--- src/rtl/program_loader.sv ---
// Program loader: receives a length-prefixed, checksummed byte stream and writes
// it into instruction memory, then releases the processor when the checksum matches.
// Ports: clk/rst; start kicks a load; in_valid/in_data/in_ready is the byte stream;
// mem_we/mem_addr/mem_wdata drive the instruction memory; cpu_run/busy/done/error report status.
module program_loader #(
    parameter int MEM_DEPTH = 256
) (
    input  logic       clk,
    input  logic       rst,
    input  logic       start,
    input  logic       in_valid,
    input  logic [7:0] in_data,
    output logic       in_ready,
    output logic       mem_we,
    output logic [7:0] mem_addr,
    output logic [7:0] mem_wdata,
    output logic       cpu_run,
    output logic       busy,
    output logic       done,
    output logic       error
);

    typedef enum logic [2:0] {IDLE, LEN, DATA, CSUM, RUN, ERR} state_t;

    localparam logic [7:0] LAST_ADDR = 8'(MEM_DEPTH - 1);

    state_t     state;
    state_t     state_nxt;
    logic [7:0] addr_cnt;
    logic [7:0] acc;
    logic [8:0] remaining;

    always_ff @(posedge clk or posedge rst) begin
        if (rst) begin
            state <= IDLE;
        end else begin
            state <= state_nxt;
        end
    end

    // in_ready is 1 in every state that consumes stream bytes, so inside those
    // states in_valid alone means a byte is accepted on this edge.
    always_comb begin
        state_nxt = state;
        in_ready  = 1'b0;
        busy      = 1'b0;
        case (state)
            IDLE, RUN, ERR: begin
                if (start) state_nxt = LEN;
            end
            LEN: begin
                in_ready = 1'b1;
                busy     = 1'b1;
                if (in_valid) state_nxt = DATA;
            end
            DATA: begin
                in_ready = 1'b1;
                busy     = 1'b1;
                // remaining==1 means this byte is the last payload byte
                if (in_valid && remaining == 9'd1) state_nxt = CSUM;
            end
            CSUM: begin
                in_ready = 1'b1;
                busy     = 1'b1;
                if (in_valid) state_nxt = (in_data == acc) ? RUN : ERR;
            end
            default: state_nxt = IDLE;
        endcase
    end

    always_ff @(posedge clk or posedge rst) begin
        if (rst) begin
            addr_cnt  <= 8'd0;
            acc       <= 8'd0;
            remaining <= 9'd0;
            mem_we    <= 1'b0;
            mem_addr  <= 8'd0;
            mem_wdata <= 8'd0;
            cpu_run   <= 1'b0;
            done      <= 1'b0;
            error     <= 1'b0;
        end else begin
            mem_we <= 1'b0;
            case (state)
                IDLE, RUN, ERR: begin
                    if (start) begin
                        addr_cnt <= 8'd0;
                        acc      <= 8'd0;
                        done     <= 1'b0;
                        error    <= 1'b0;
                        cpu_run  <= 1'b0;
                    end
                end
                LEN: begin
                    // a length byte of 0 encodes a full 256-byte image
                    if (in_valid) remaining <= (in_data == 8'd0) ? 9'd256 : {1'b0, in_data};
                end
                DATA: begin
                    if (in_valid) begin
                        mem_we    <= 1'b1;
                        mem_addr  <= addr_cnt;
                        mem_wdata <= in_data;
                        addr_cnt  <= (addr_cnt == LAST_ADDR) ? 8'd0 : addr_cnt + 8'd1;
                        acc       <= acc + in_data;
                        remaining <= remaining - 9'd1;
                    end
                end
                CSUM: begin
                    if (in_valid) begin
                        if (in_data == acc) begin
                            done    <= 1'b1;
                            cpu_run <= 1'b1;
                        end else begin
                            error   <= 1'b1;
                        end
                    end
                end
                default: ;
            endcase
        end
    end

endmodule

--- config.mk ---
export PLATFORM = ihp-sg13g2
export DESIGN_NAME = program_loader
export DESIGN_NICKNAME = d
export VERILOG_FILES = /design/src/rtl/program_loader.sv
export SDC_FILE = /design/constraint.sdc
export NUM_CORES = 1
export LEC_CHECK = 0
export ABC_AREA = 1
export ABC_CLOCK_PERIOD_IN_PS = 2000
export BUFFER_PORTS_ARGS = -buffer_cell sg13g2_buf_2
export CAP_MARGIN = 20
export CORE_UTILIZATION = 35
export CTS_BUF_LIST = sg13g2_buf_16
export DETAILED_ROUTE_END_ITERATION = 7
export HOLD_SLACK_MARGIN = 0.15
export SYNTH_ARGS = -nofsm -noshare
export SYNTH_HDL_FRONTEND = slang
export SYNTH_SLANG_ARGS = --single-unit
--- constraint.sdc ---
create_clock -name clk -period 2 [get_ports clk]
set_input_delay 0.2 -clock clk [delete_from_list [all_inputs] [get_ports clk]]
set_output_delay 0.2 -clock clk [all_outputs]
set_load 0.01 [all_outputs]
Word level (Yosys, flattened, before mapping)
Cells that the tools add are included.
{"block": "classes", "add_sub_neg": 3, "n_eq_ne": 15, "mux": 26, "reduce_logical": 14}
{"operator": "2-to-1 mux 8 bit", "count": 4}
{"operator": "case mux 8 bit (2 select lines)", "count": 2}
{"operator": "2-to-1 mux 9 bit", "count": 3}
{"operator": "case mux 9 bit (2 select lines)", "count": 1}
{"operator": "inequality test 2 bit (second input constant)", "count": 7}
{"operator": "2-to-1 mux 3 bit", "count": 4}
{"operator": "case mux 3 bit (4 select lines)", "count": 1}
{"operator": "AND reduction 4 bit", "count": 3}
{"operator": "equality test 9 x 1 -> 1 bit (second input constant)", "count": 1}
{"operator": "2-to-1 mux 1 bit", "count": 9}
{"operator": "subtractor 9 x 1 -> 9 bit (second input constant)", "count": 1}
{"operator": "adder 8 x 1 -> 8 bit (second input constant)", "count": 1}
{"operator": "adder 8 bit", "count": 1}
{"operator": "equality test 8 bit", "count": 1}
{"operator": "equality test 8 bit (second input constant)", "count": 1}
{"operator": "logical NOT 8 bit", "count": 1}
{"operator": "equality test 3 x 2 -> 1 bit (second input constant)", "count": 2}
{"operator": "equality test 3 bit (second input constant)", "count": 2}
{"operator": "AND reduction 3 bit", "count": 2}
{"operator": "nonzero test 2 bit", "count": 3}
{"operator": "OR reduction 3 bit", "count": 2}
{"operator": "case mux 1 bit (2 select lines)", "count": 2}
{"operator": "equality test 3 x 1 -> 1 bit (second input constant)", "count": 1}
{"operator": "logical NOT 3 bit", "count": 1}
{"operator": "2 further kinds", "count": 2}
{"block": "word_totals", "elab_cells": 67, "regBits": 47, "out_inout_bits": 22, "in_bits": 12}

Longest topological paths before layout
Gate-level depths: netlist of the first run.
{"block": "logic_depth", "word_depth": 4, "mapped_depth": 15, "ltp_nobuf": 15}

Least setup slack after synthesis of the first run
Ideal clock, no wire load.
{"block": "synth_timing", "path_kind": "register to register", "from": "register state[1]", "to": "register addr_cnt[7]", "stages_incl_launch_ff": 15, "t_arrival_ps": 1297, "synth_period_minus_slack_ps": 1426, "required_time_ps": 1870, "setup_slack_ps": 574, "path_buffers": 0, "setup_ps": 130, "cell_sequence": "dfrbpq_1 > nand2b_1 > nor2_2 > inv_4 > nor2_2 > nor2_2 > nor2_2 > nand2_1 > nor2_2 > nand2_1 > nor2_2 > nand2_1 > nor2_2 > nor2_1 > nor3_1"}
{"block": "synth_via", "elab_chain_cells": 4, "elab_cells_between_ends": 10, "cone_classes": "5 x eq/ne; 1 x mux; 4 x reduce/logical"}
{"item": "from (decl)", "line_no": "27", "source": "state_t state;"}
{"item": "from (signal assigned)", "line_no": "37", "source": "state <= state_nxt;"}
{"item": "equality test 3 bit or logical NOT 3 bit (tied branches)", "line_no": "84", "source": "case (state)"}
{"item": "OR reduction 3 bit", "line_no": "84"}
{"item": "inequality test 2 bit (no source line) or nonzero test 2 bit (tied branches)"}
{"item": "AND reduction 3 bit (no source line)"}
{"item": "to (signal assigned)", "line_no": "103", "source": "addr_cnt <= (addr_cnt == LAST_ADDR) ? 8'd0 : addr_cnt + 8'd1;"}
{"item": "to (decl)", "line_no": "29", "source": "logic [7:0] addr_cnt;"}
Several ways; a longest one is shown, not always the timed one.
A chain may end at the register's enable or synchronous reset.

Worst setup path after layout of the first run
Same ends and word-level chain as after synthesis.

==> impl_results.md, run 1 <==
- WL/cell: 22.9 um
- Critical path type: register to register
- Hold buffers post-CTS: 0
- Cts repair resizes: 0
- Top_reg_cell synth: dfrbpq_1
- Initial antenna violation count: 0
- TAP cells: 0
- Maximum clock insertion buffer count: 2
- CP startpoint kind: register
- DRC: 0
- First-pass GRT wire length: 12200 um
- Sw frac: 0.251
- Hold Fails Final Rpt: 0
- #FFs+latches synth: 47
- FMAX: 634 MHz
- Starting density of the core: 0.364
- Num rows: 28
- PortBufs: 33
- Core Region: 11500 um2
- Post-synth top cells: 47 x dfrbpq_1, 47 x nand2_1, 35 x inv_1
- Die Y-Extent: 145 um
- CP max stage delay: 0.20 ns
- Top post-synthesis cells by area: dfrbpq_1 55%, nand2_1 8.1%, o21ai_1 6.5%
- Fin Clk Skew: 0.00153 ns
- Slew Viols, Final: 0
- DR vias: 1895
- Die width: 145 um
- Comb power frac: 0.235
- Setup bufs post-CTS: 0
- Switching Power: 931 uW
- Routed Antenna Nets: 0
- Fillers: 693
- Pre-Repair DR Iteration Count: 4
- Gpl congestion: 0.504
- Max cap viols: 0
- Total global routing overflow: 0
- Synth warn: 1
- Yosys top cell by area: dfrbpq_1
- Detailed Place HPWL: 5780 um
- Vias per inst: 5.85
- CTS tree: done
- DP Cell Count: 314
- Internal cell power: 2.77 mW
- Tot GR Track Use: 0.0521
- Tightest Pin Transition: 0.277 ns
- WP data required: 2.03 ns
- Leakage: 438 nW
- DIE AREA: 20900 um2
- Share of cells above drive strength 1: 0.154
- Metal2 Wirelength: 3860 um
- Worst slew margin relative to its limit: 0.890
- Crit path cell chain: nand2b_1 > nor2_2 > inv_4 > nor2_2 > nor2_2 > nor2_2 > nand2_1 > nor2_2 > nand2_1 > nor2_2 > nand2_1 > nor2_2 > nor2_1 > nor3_1
- Number of H-tree levels: 3
- RSZ-0062 raised after global routing: false
- Register area share after synthesis: 0.548
- Vias in the first global route: 2047
- Top delay family on crit path: simple AND/OR/NAND/NOR gates
- Worst skew pair latency: 0.16 ns
- Root Buffer: buf_16
- Period minus WS final: 1.58 ns
- Total CTS buffers: 9
- Setup crit end kind: register
- Largest net degree at the start of global routing: 9
- Cell Pwr Density: 743 nW/um2
- Status: finished clean
- Crit path top cell by count: nor2_2
- Final setup vio count: 0
- Worst IR Drop VDD: 7.62 mV
- Clock-pin slew on the worst setup and hold paths: 0.02 ns
- Worst EP arrival: 1.61 ns
- Final worst-path cycle share: 0.789
- Syn avg cell area: 15.5 um2
- # diodes: 0
- Area grow syn2layout: 18.7%
- Area share of the largest cell type after synthesis: 0.548
- Clock net sink count: 47
- Routed Wire Length: 7410 um
- Crit Path Max Fanout: 8
- Max-fanout violation count: 0
- Post-synthesis cell count: 271
- Crit-path slowest cell: dfrbpq_1
- Min-Delay Path Class: input port to register
- Layout Nets: 337
- Metal4 WL: 115 um
- Setup TNS: 0 ns
- Clk network pwr share: 0.253
- Final std cells w/o fill: 324
- Power share of the sequential group: 0.513
- Synth Net Count: 283
- Worst Path Buf+Inv: 1
- Mapped Area: 4200 um2
- Yosys cell types: 20
- Initial drt markers: 104
- Detail Route Metal3 WL: 3430 um
- I/O pins: 34
-- kinds of logic after synthesis --
kind of cell / synth area share
simple gates: 0.217
compound gates: 0.117
flops: 0.548
buf+inv: 0.0583
mux: 0.0346
xor+xnor: 0.0242
-- final timing paths --
kind / from / to / slack (ns) / depth (start not counted)
max in group asynchronous: rst / remaining[4] / 1.12 / 4
min reg2reg: error / error / 0.30 / 2
min: in_data[2] / mem_wdata[2] / 0.27 / 3
max: state[1] / addr_cnt[7] / 0.42 / 14
max reg2reg: state[1] / addr_cnt[7] / 0.42 / 14
min in group asynchronous: rst / mem_wdata[3] / 0.34 / 2
-- placed cells by master (no fill, tap or decap), drive strengths merged --
cell type and n:
nand3 4, nor2 40, nand2b 3, a21o 3, o21ai 30, inv 37
xnor2 1, nand2 47, buf 58, dfrbpq 47, mux2 8, a21oi 19
xor2 6, a22oi 1, nor2b 1, nor3 13, nor4 4, nand4 2
-- per-stage QoR --
step	utilization	hold slack [ns]	area [um2]	total power, mW	setup slack [ns]
2_1_floorplan	-	0.277	4200	2.45	0.574
3_3_place_gp	0.396	0.288	4570	2.76	0.489
3_5_place_dp	0.396	0.276	4570	2.78	0.401
4_1_cts	0.432	0.262	4990	3.73	0.413
5_1_grt	0.432	0.270	4990	3.90	0.232
6_report	0.432	0.268	4990	3.70	0.423
-- state kept, by name, indices dropped and copies added, names as in the netlist --
signal / cells
mem_we: 1
done: 1
error: 1
addr_cnt: 8
remaining: 9
acc: 8
mem_addr: 8
state: 3
mem_wdata: 8
-- layer usage --
| layer | vias to the layer above | global-route usage | part of all wire |
|---|---|---|---|
| Metal1 | 1021 | - | - |
| Metal2 | 852 | 0.128 | 0.52 |
| Metal3 | 22 | 0.0853 | 0.46 |
| Metal5 | - | 0 | 0 |
| Metal4 | 0 | 0 | 0.016 |
-- worst reg2reg max path, delay by kind of cell, from the launching register on --
family / cells / stage delay, ns
buffers and inverters: 1 / 0.06
flip-flops: 1 / 0.20
AND/OR/NAND/NOR: 13 / 1.19
-- cell type report --
cell class | instances | area [um2] | share of cell area
Multi-Input combinational cell | 182 | 1650 | 0.332
Clock inverter | 1 | 5.44 | 0.00109
Inverter | 36 | 201 | 0.0404
Clock buffer | 9 | 408 | 0.0819
Sequential cell | 47 | 2300 | 0.462
Timing Repair Buffer | 49 | 415 | 0.0833
-- power groups by stage --
stage	clock [mW]	sequential [mW]	combinational, mW
5_1_grt	0.981	1.93	0.990
3_5_place_dp	0	1.91	0.871
3_3_place_gp	0	1.90	0.855
4_1_cts	0.950	1.90	0.878
2_1_floorplan	0	1.91	0.541
6_report	0.936	1.90	0.869
No activity file was read; power rests on OpenSTA's default activity.
==> inputs of run 2 (changes only) <==
--- a/config.mk
+++ b/config.mk
@@ -6,7 +6,7 @@
 export NUM_CORES = 1
 export LEC_CHECK = 0
 export ABC_AREA = 1
-export ABC_CLOCK_PERIOD_IN_PS = 2000
+export ABC_CLOCK_PERIOD_IN_PS = 1500
 export BUFFER_PORTS_ARGS = -buffer_cell sg13g2_buf_2
 export CAP_MARGIN = 20
 export CORE_UTILIZATION = 35
==> constraint.sdc (replaced) <==
create_clock -name clk -period 1.5 [get_ports clk]
set_input_delay 0.15 -clock clk [delete_from_list [all_inputs] [get_ports clk]]
set_output_delay 0.15 -clock clk [all_outputs]
set_load 0.01 [all_outputs]
==> run 2 against run 1 <==
  * Sequential power rose by 34%
  * Sequential share of layout area fell by 1.2 points
  * Largest cell class unchanged
  * Clock power rose by 34%
  * Flip-flop and latch count did not move
  * Worst setup slack got worse by 0.32 ns
  * Design area rose by 2.7%
  * Wire length rose by 7.0%
  * Core utilization rose by 1.1 points
  * Clock skew barely moved
  * Final cell count rose by 3.7%
  * Power rose by 35%
==> impl_results.md, run 2 (synthesis gave the netlist of run 1 again) <==
- Num rows: 28
- Area grow syn2layout: 21.9%
- Tot GR Track Use: 0.0531
- RR Startpoint: state[2]
- Die Y-Extent: 145 um
- Number of H-tree levels: 3
- Final setup margin: 0.106 ns
- Period minus WS final: 1.39 ns
- Worst r2r dst: addr_cnt[7]
- Max cap viols: 0
- Total global routing overflow: 0
- Worst Reg-to-Reg Cells: 14
- Routed Wire Length: 7930 um
- Post-layout util: 0.444
- Post-Layout Inst Area: 5120 um2
- Vias per inst: 5.94
- Max reg flops: 9
- Power share of the sequential group: 0.508
- CTS tree: done
- Worst Path Buf+Inv: 2
- Tightest Pin Transition: 0.293 ns
- Total power: 5.00 mW
- PortBufs: 33
- Setup crit end kind: register
- Comb power frac: 0.242
- Internal cell power: 3.72 mW
- Commonest non-fill, non-tap cell in the layout: dfrbpq_1
- Clk network pwr share: 0.250
- Final worst-path cycle share: 0.930
- # diodes: 0
- Hold depth: 2
- Switching Power: 1.28 mW
- Initial drt markers: 103
- Share of cells above drive strength 1: 0.188
- Final setup vio count: 0
- CP max stage delay: 0.18 ns
- WL/cell: 23.6 um
- Sw frac: 0.256
- CP startpoint kind: register
- Crit Path Max Fanout: 4
- Worst EP arrival: 1.43 ns
- Routed Antenna Nets: 0
- Gpl congestion: 0.487
- Pre-Repair DR Iteration Count: 4
- Starting density of the core: 0.364
- Clock net sink count: 47
- DRC: 0
- Most frequent cells in the layout: 46 x dfrbpq_1, 42 x nand2_1, 36 x buf_2
- Crit path cell chain: nand2b_1 > nor2_2 > inv_4 > nor2_2 > nor2_2 > nor2_2 > nand2_2 > nor2_2 > nand2_2 > nor2_2 > nand2_2 > buf_1 > nor3_2 > nor3_2
- Vias in the first global route: 2018
- Placement Setup Slack: 0.0473 ns
- Worst slew margin relative to its limit: 0.883
- RSZ-0062 raised after global routing: true
- Largest net degree at the start of global routing: 9
- Layout Nets: 349
- Max-fanout violation count: 0
- Core Region: 11500 um2
- Crit path top cell by count: nor2_2
- WP data required: 1.54 ns
- DIE AREA: 20900 um2
- Critical path type: register to register
- Status: finished clean
- Min-Delay Path Class: input port to register
- Clock-pin slew on the worst setup and hold paths: 0.02 ns
- Worst skew pair latency: 0.16 ns
- Crit-path slowest cell: dfrbpq_1
- First-pass GRT wire length: 12400 um
- Hold Fails Final Rpt: 0
- Area after DPL: 4600 um2
- Biggest register: remaining
- DR vias: 1996
- Root Buffer: buf_16
- Total CTS buffers: 9
- Leakage: 422 nW
- FMAX: 717 MHz
- Critical Path Sink: addr_cnt[7]
- Critical Path Stages: 14
- Die width: 145 um
- Worst Setup SP: state[2]
- Worst IR Drop VDD: 9.25 mV
- Detailed Place HPWL: 6080 um
- Top delay family on crit path: simple AND/OR/NAND/NOR gates
- R2r setup slk: 0.11 ns
- Slew Viols, Final: 0
- TAP cells: 0
- I/O pins: 34
- Cell Pwr Density: 977 nW/um2
- Initial antenna violation count: 0
- Maximum clock insertion buffer count: 2
- Fin Clk Skew: 0.00149 ns
## run 2: layer usage
metal   wire length (um)  GRT usage  vias up
Metal1                 -          -     1054
Metal2              4100      0.130      888
Metal3              3530     0.0876       54
Metal4               297          0        0
Metal5                 0          0        -
## run 2: power by group through the flow
| stage | combinational, mW | sequential (mW) | clock [mW] |
|---|---|---|---|
| finish | 1.21 | 2.54 | 1.25 |
| global route | 1.36 | 2.59 | 1.32 |
| CTS | 1.19 | 2.54 | 1.26 |
| detailed placement | 1.18 | 2.55 | 0 |
| global placement | 1.17 | 2.54 | 0 |
| floorplan | 0.722 | 2.54 | 0 |
## run 2: through the flow
| stage | hold slack (ns) | setup TNS [ns] | std cells |
|---|---|---|---|
| 2_1_floorplan | 0.262 | 0 | 271 |
| 3_3_place_gp | 0.291 | 0 | 317 |
| 3_5_place_dp | 0.293 | 0 | 317 |
| 4_1_cts | 0.218 | 0 | 327 |
| 5_1_grt | 0.222 | -0.0510 | 336 |
| 6_report | 0.225 | 0 | 336 |
## run 2: area by class of cell
| cell class | instances | area (um2) |
|---|---|---|
| timing repair buffer | 61 | 508 |
| fill | 734 | 6410 |
| clock buffer | 9 | 408 |
| multi-input combinational | 182 | 1690 |
| clock inverter | 1 | 5.44 |
| inverter | 36 | 203 |
| sequential | 47 | 2300 |
## run 2: how the worst min path moves through the flow
stage / startpoint / end / slack (ns)
finish: in_data[1] / mem_wdata[1] / 0.22
CTS: in_data[1] / mem_wdata[1] / 0.22
global route: in_data[1] / mem_wdata[1] / 0.22
floorplan: in_data[2] / mem_wdata[2] / 0.26
detailed placement: mem_addr[6] / mem_addr[6] / 0.29
global placement: acc[7] / acc[7] / 0.29
## run 2: what timing repair did
action,in CTS,in global routing
resized for setup,0,10
endpoints found under the setup margin,0,4
hold buffers,0,0
setup buffers,0,9
==> inputs of run 3 (changes only) <==
--- a/config.mk
+++ b/config.mk
@@ -13,6 +13,7 @@
 export CTS_BUF_LIST = sg13g2_buf_16
 export DETAILED_ROUTE_END_ITERATION = 7
 export HOLD_SLACK_MARGIN = 0.15
+export PLACE_DENSITY_LB_ADDON = 0.25
 export SYNTH_ARGS = -nofsm -noshare
 export SYNTH_HDL_FRONTEND = slang
 export SYNTH_SLANG_ARGS = --single-unit
==> run 3 against run 2 <==
  * Flip-flop and latch count is the same
  * Maximum frequency grew 3.7%
  * Design area shrank 1.1%
  * Critical path type unchanged
  * Largest cell class unchanged
==> impl_results.md, run 3 (synthesis gave the netlist of run 1 again) <==
- Status: finished clean
- Die Y-Extent: 145 um
- Sw frac: 0.250
- Period minus WS final: 1.34 ns
- Top delay family on crit path: buffers and inverters
- Crit path top cell by count: buf_1
- Post-Layout Inst Area: 5060 um2
- Final worst-path cycle share: 0.896
- Worst Path Buf+Inv: 4
- Worst IR Drop VDD: 8.87 mV
- Total CTS buffers: 9
- Max cap viols: 0
- Number of H-tree levels: 3
- Min-Delay Path Class: input port to register
- Critical Path Sink: mem_addr[3]
- Comb power frac: 0.238
- Initial antenna violation count: 0
- Worst hold margin: 0.232 ns
- Worst r2r dst: mem_addr[3]
- Max-fanout violation count: 0
- R2r setup slk: 0.16 ns
- CTS tree: done
- PortBufs: 33
- Area grow syn2layout: 20.6%
- RR Startpoint: state[2]
- Die width: 145 um
- Worst Setup SP: state[2]
- Area after DPL: 4620 um2
- Fin Clk Skew: 0.00199 ns
- Clk network pwr share: 0.251
- Vias in the first global route: 2028
- Most frequent cells in the layout: 46 x dfrbpq_1, 44 x nand2_1, 35 x inv_1
- WP data required: 1.54 ns
- Starting density of the core: 0.364
- # diodes: 0
- Vias per inst: 5.74
- Cell Pwr Density: 979 nW/um2
- Hold depth: 2
- Switching Power: 1.24 mW
- Core Region: 11500 um2
- Critical path type: register to register
- Crit Path Max Fanout: 8
- Root Buffer: buf_16
- Maximum clock insertion buffer count: 2
- Power share of the sequential group: 0.511
- Pre-Repair DR Iteration Count: 4
- Max reg flops: 9
- Routed Wire Length: 7320 um
- Crit path cell chain: nand2b_1 > nor2_2 > inv_4 > nor2_2 > buf_1 > buf_1 > buf_1 > mux2_1
- DIE AREA: 20900 um2
- Final setup vio count: 0
- RSZ-0062 raised after global routing: false
- Gpl congestion: 0.480
- DRC: 0
- Leakage: 431 nW
- Setup TNS: 0 ns
- Routed Antenna Nets: 0
- Critical Path Stages: 8
- FMAX: 744 MHz
- Initial drt markers: 73
- Tightest Pin Transition: 0.283 ns
- Layout Nets: 345
- I/O pins: 34
- Clock-pin slew on the worst setup and hold paths: 0.02 ns
- First-pass GRT wire length: 11900 um
- Crit-path slowest cell: buf_1
- Share of cells above drive strength 1: 0.172
- Num rows: 28
- TAP cells: 0
- DR vias: 1907
- Post-layout util: 0.439
- CP max stage delay: 0.19 ns
- Detailed Place HPWL: 5780 um
- Tot GR Track Use: 0.0501
- Internal cell power: 3.72 mW
- Worst EP arrival: 1.38 ns
- Total global routing overflow: 0
- Biggest register: remaining
- Clock net sink count: 47
- Worst skew pair latency: 0.16 ns
- Worst slew margin relative to its limit: 0.887
- Fillers: 705
- Hold buffers post-CTS: 0
- Largest net degree at the start of global routing: 9
- CP startpoint kind: register
- Hold Fails Final Rpt: 0
- Worst Reg-to-Reg Cells: 8
- Slew Viols, Final: 0
- WL/cell: 22.1 um
- Commonest non-fill, non-tap cell in the layout: dfrbpq_1
- Setup crit end kind: register
[run 3: changes by cell type in the layout (fill, tap and decap cells not counted)]
cell / before / now
buf_1: 25 / 23
buf_2: 36 / 34
nand2_1: 42 / 44
nand2_2: 5 / 3
nor3_1: 11 / 13
nor3_2: 2 / 0
[run 3: metal layers]
| layer | GRT usage | wire length [um] | up-vias |
|---|---|---|---|
| Metal5 | 0 | 0 | - |
| Metal4 | 0 | 109 | 0 |
| Metal3 | 0.0868 | 3390 | 27 |
| Metal2 | 0.117 | 3830 | 839 |
| Metal1 | - | - | 1041 |
[run 3: area by class of cell]
cell class	count	area, um2	area share
inverters	36	203	0.0401
clock inverters	1	5.44	0.00107
flip-flops and latches	47	2300	0.455
clock buffers	9	408	0.0806
multi-input cells	182	1670	0.329
repair buffers	57	475	0.0939
[run 3: what timing repair did]
action,CTS,global route
endpoints found under the hold margin,0,0
endpoints found under the setup margin,0,3
gates resized for setup,0,6
setup buffers,0,2
[run 3: power by group through the flow]
stage          registers, mW  logic (mW)  clock network [mW]
2_1_floorplan           2.54       0.722                   0
3_3_place_gp            2.54        1.16                   0
5_1_grt                 2.58        1.34                1.31
3_5_place_dp            2.54        1.17                   0
6_report                2.53        1.18                1.24
4_1_cts                 2.53        1.18                1.26
[run 3: worst min-delay path by stage]
stage	to	from	slack [ns]
floorplan	mem_wdata[2]	in_data[2]	0.26
global placement	error	error	0.28
detailed placement	error	error	0.28
CTS	mem_wdata[4]	in_data[4]	0.22
global route	mem_wdata[7]	in_data[7]	0.23
finish	mem_wdata[7]	in_data[7]	0.23
[run 3: worst reg2reg max path: stages (launching register included)]
cell      delay (ns)
dfrbpq_1        0.18
nand2b_1        0.13
nor2_2          0.11
inv_4           0.04
nor2_2          0.06
buf_1           0.19
buf_1           0.16
buf_1           0.16
mux2_1          0.19
[run 3: per-stage QoR]
stage / total power, mW / instances / worst slack, ns
floorplan: 3.27 / 271 / 0.0738
global placement: 3.70 / 320 / 0.0927
detailed placement: 3.71 / 320 / 0.0367
CTS: 4.97 / 330 / 0.0490
global route: 5.23 / 332 / 0.00161
finish: 4.96 / 332 / 0.156
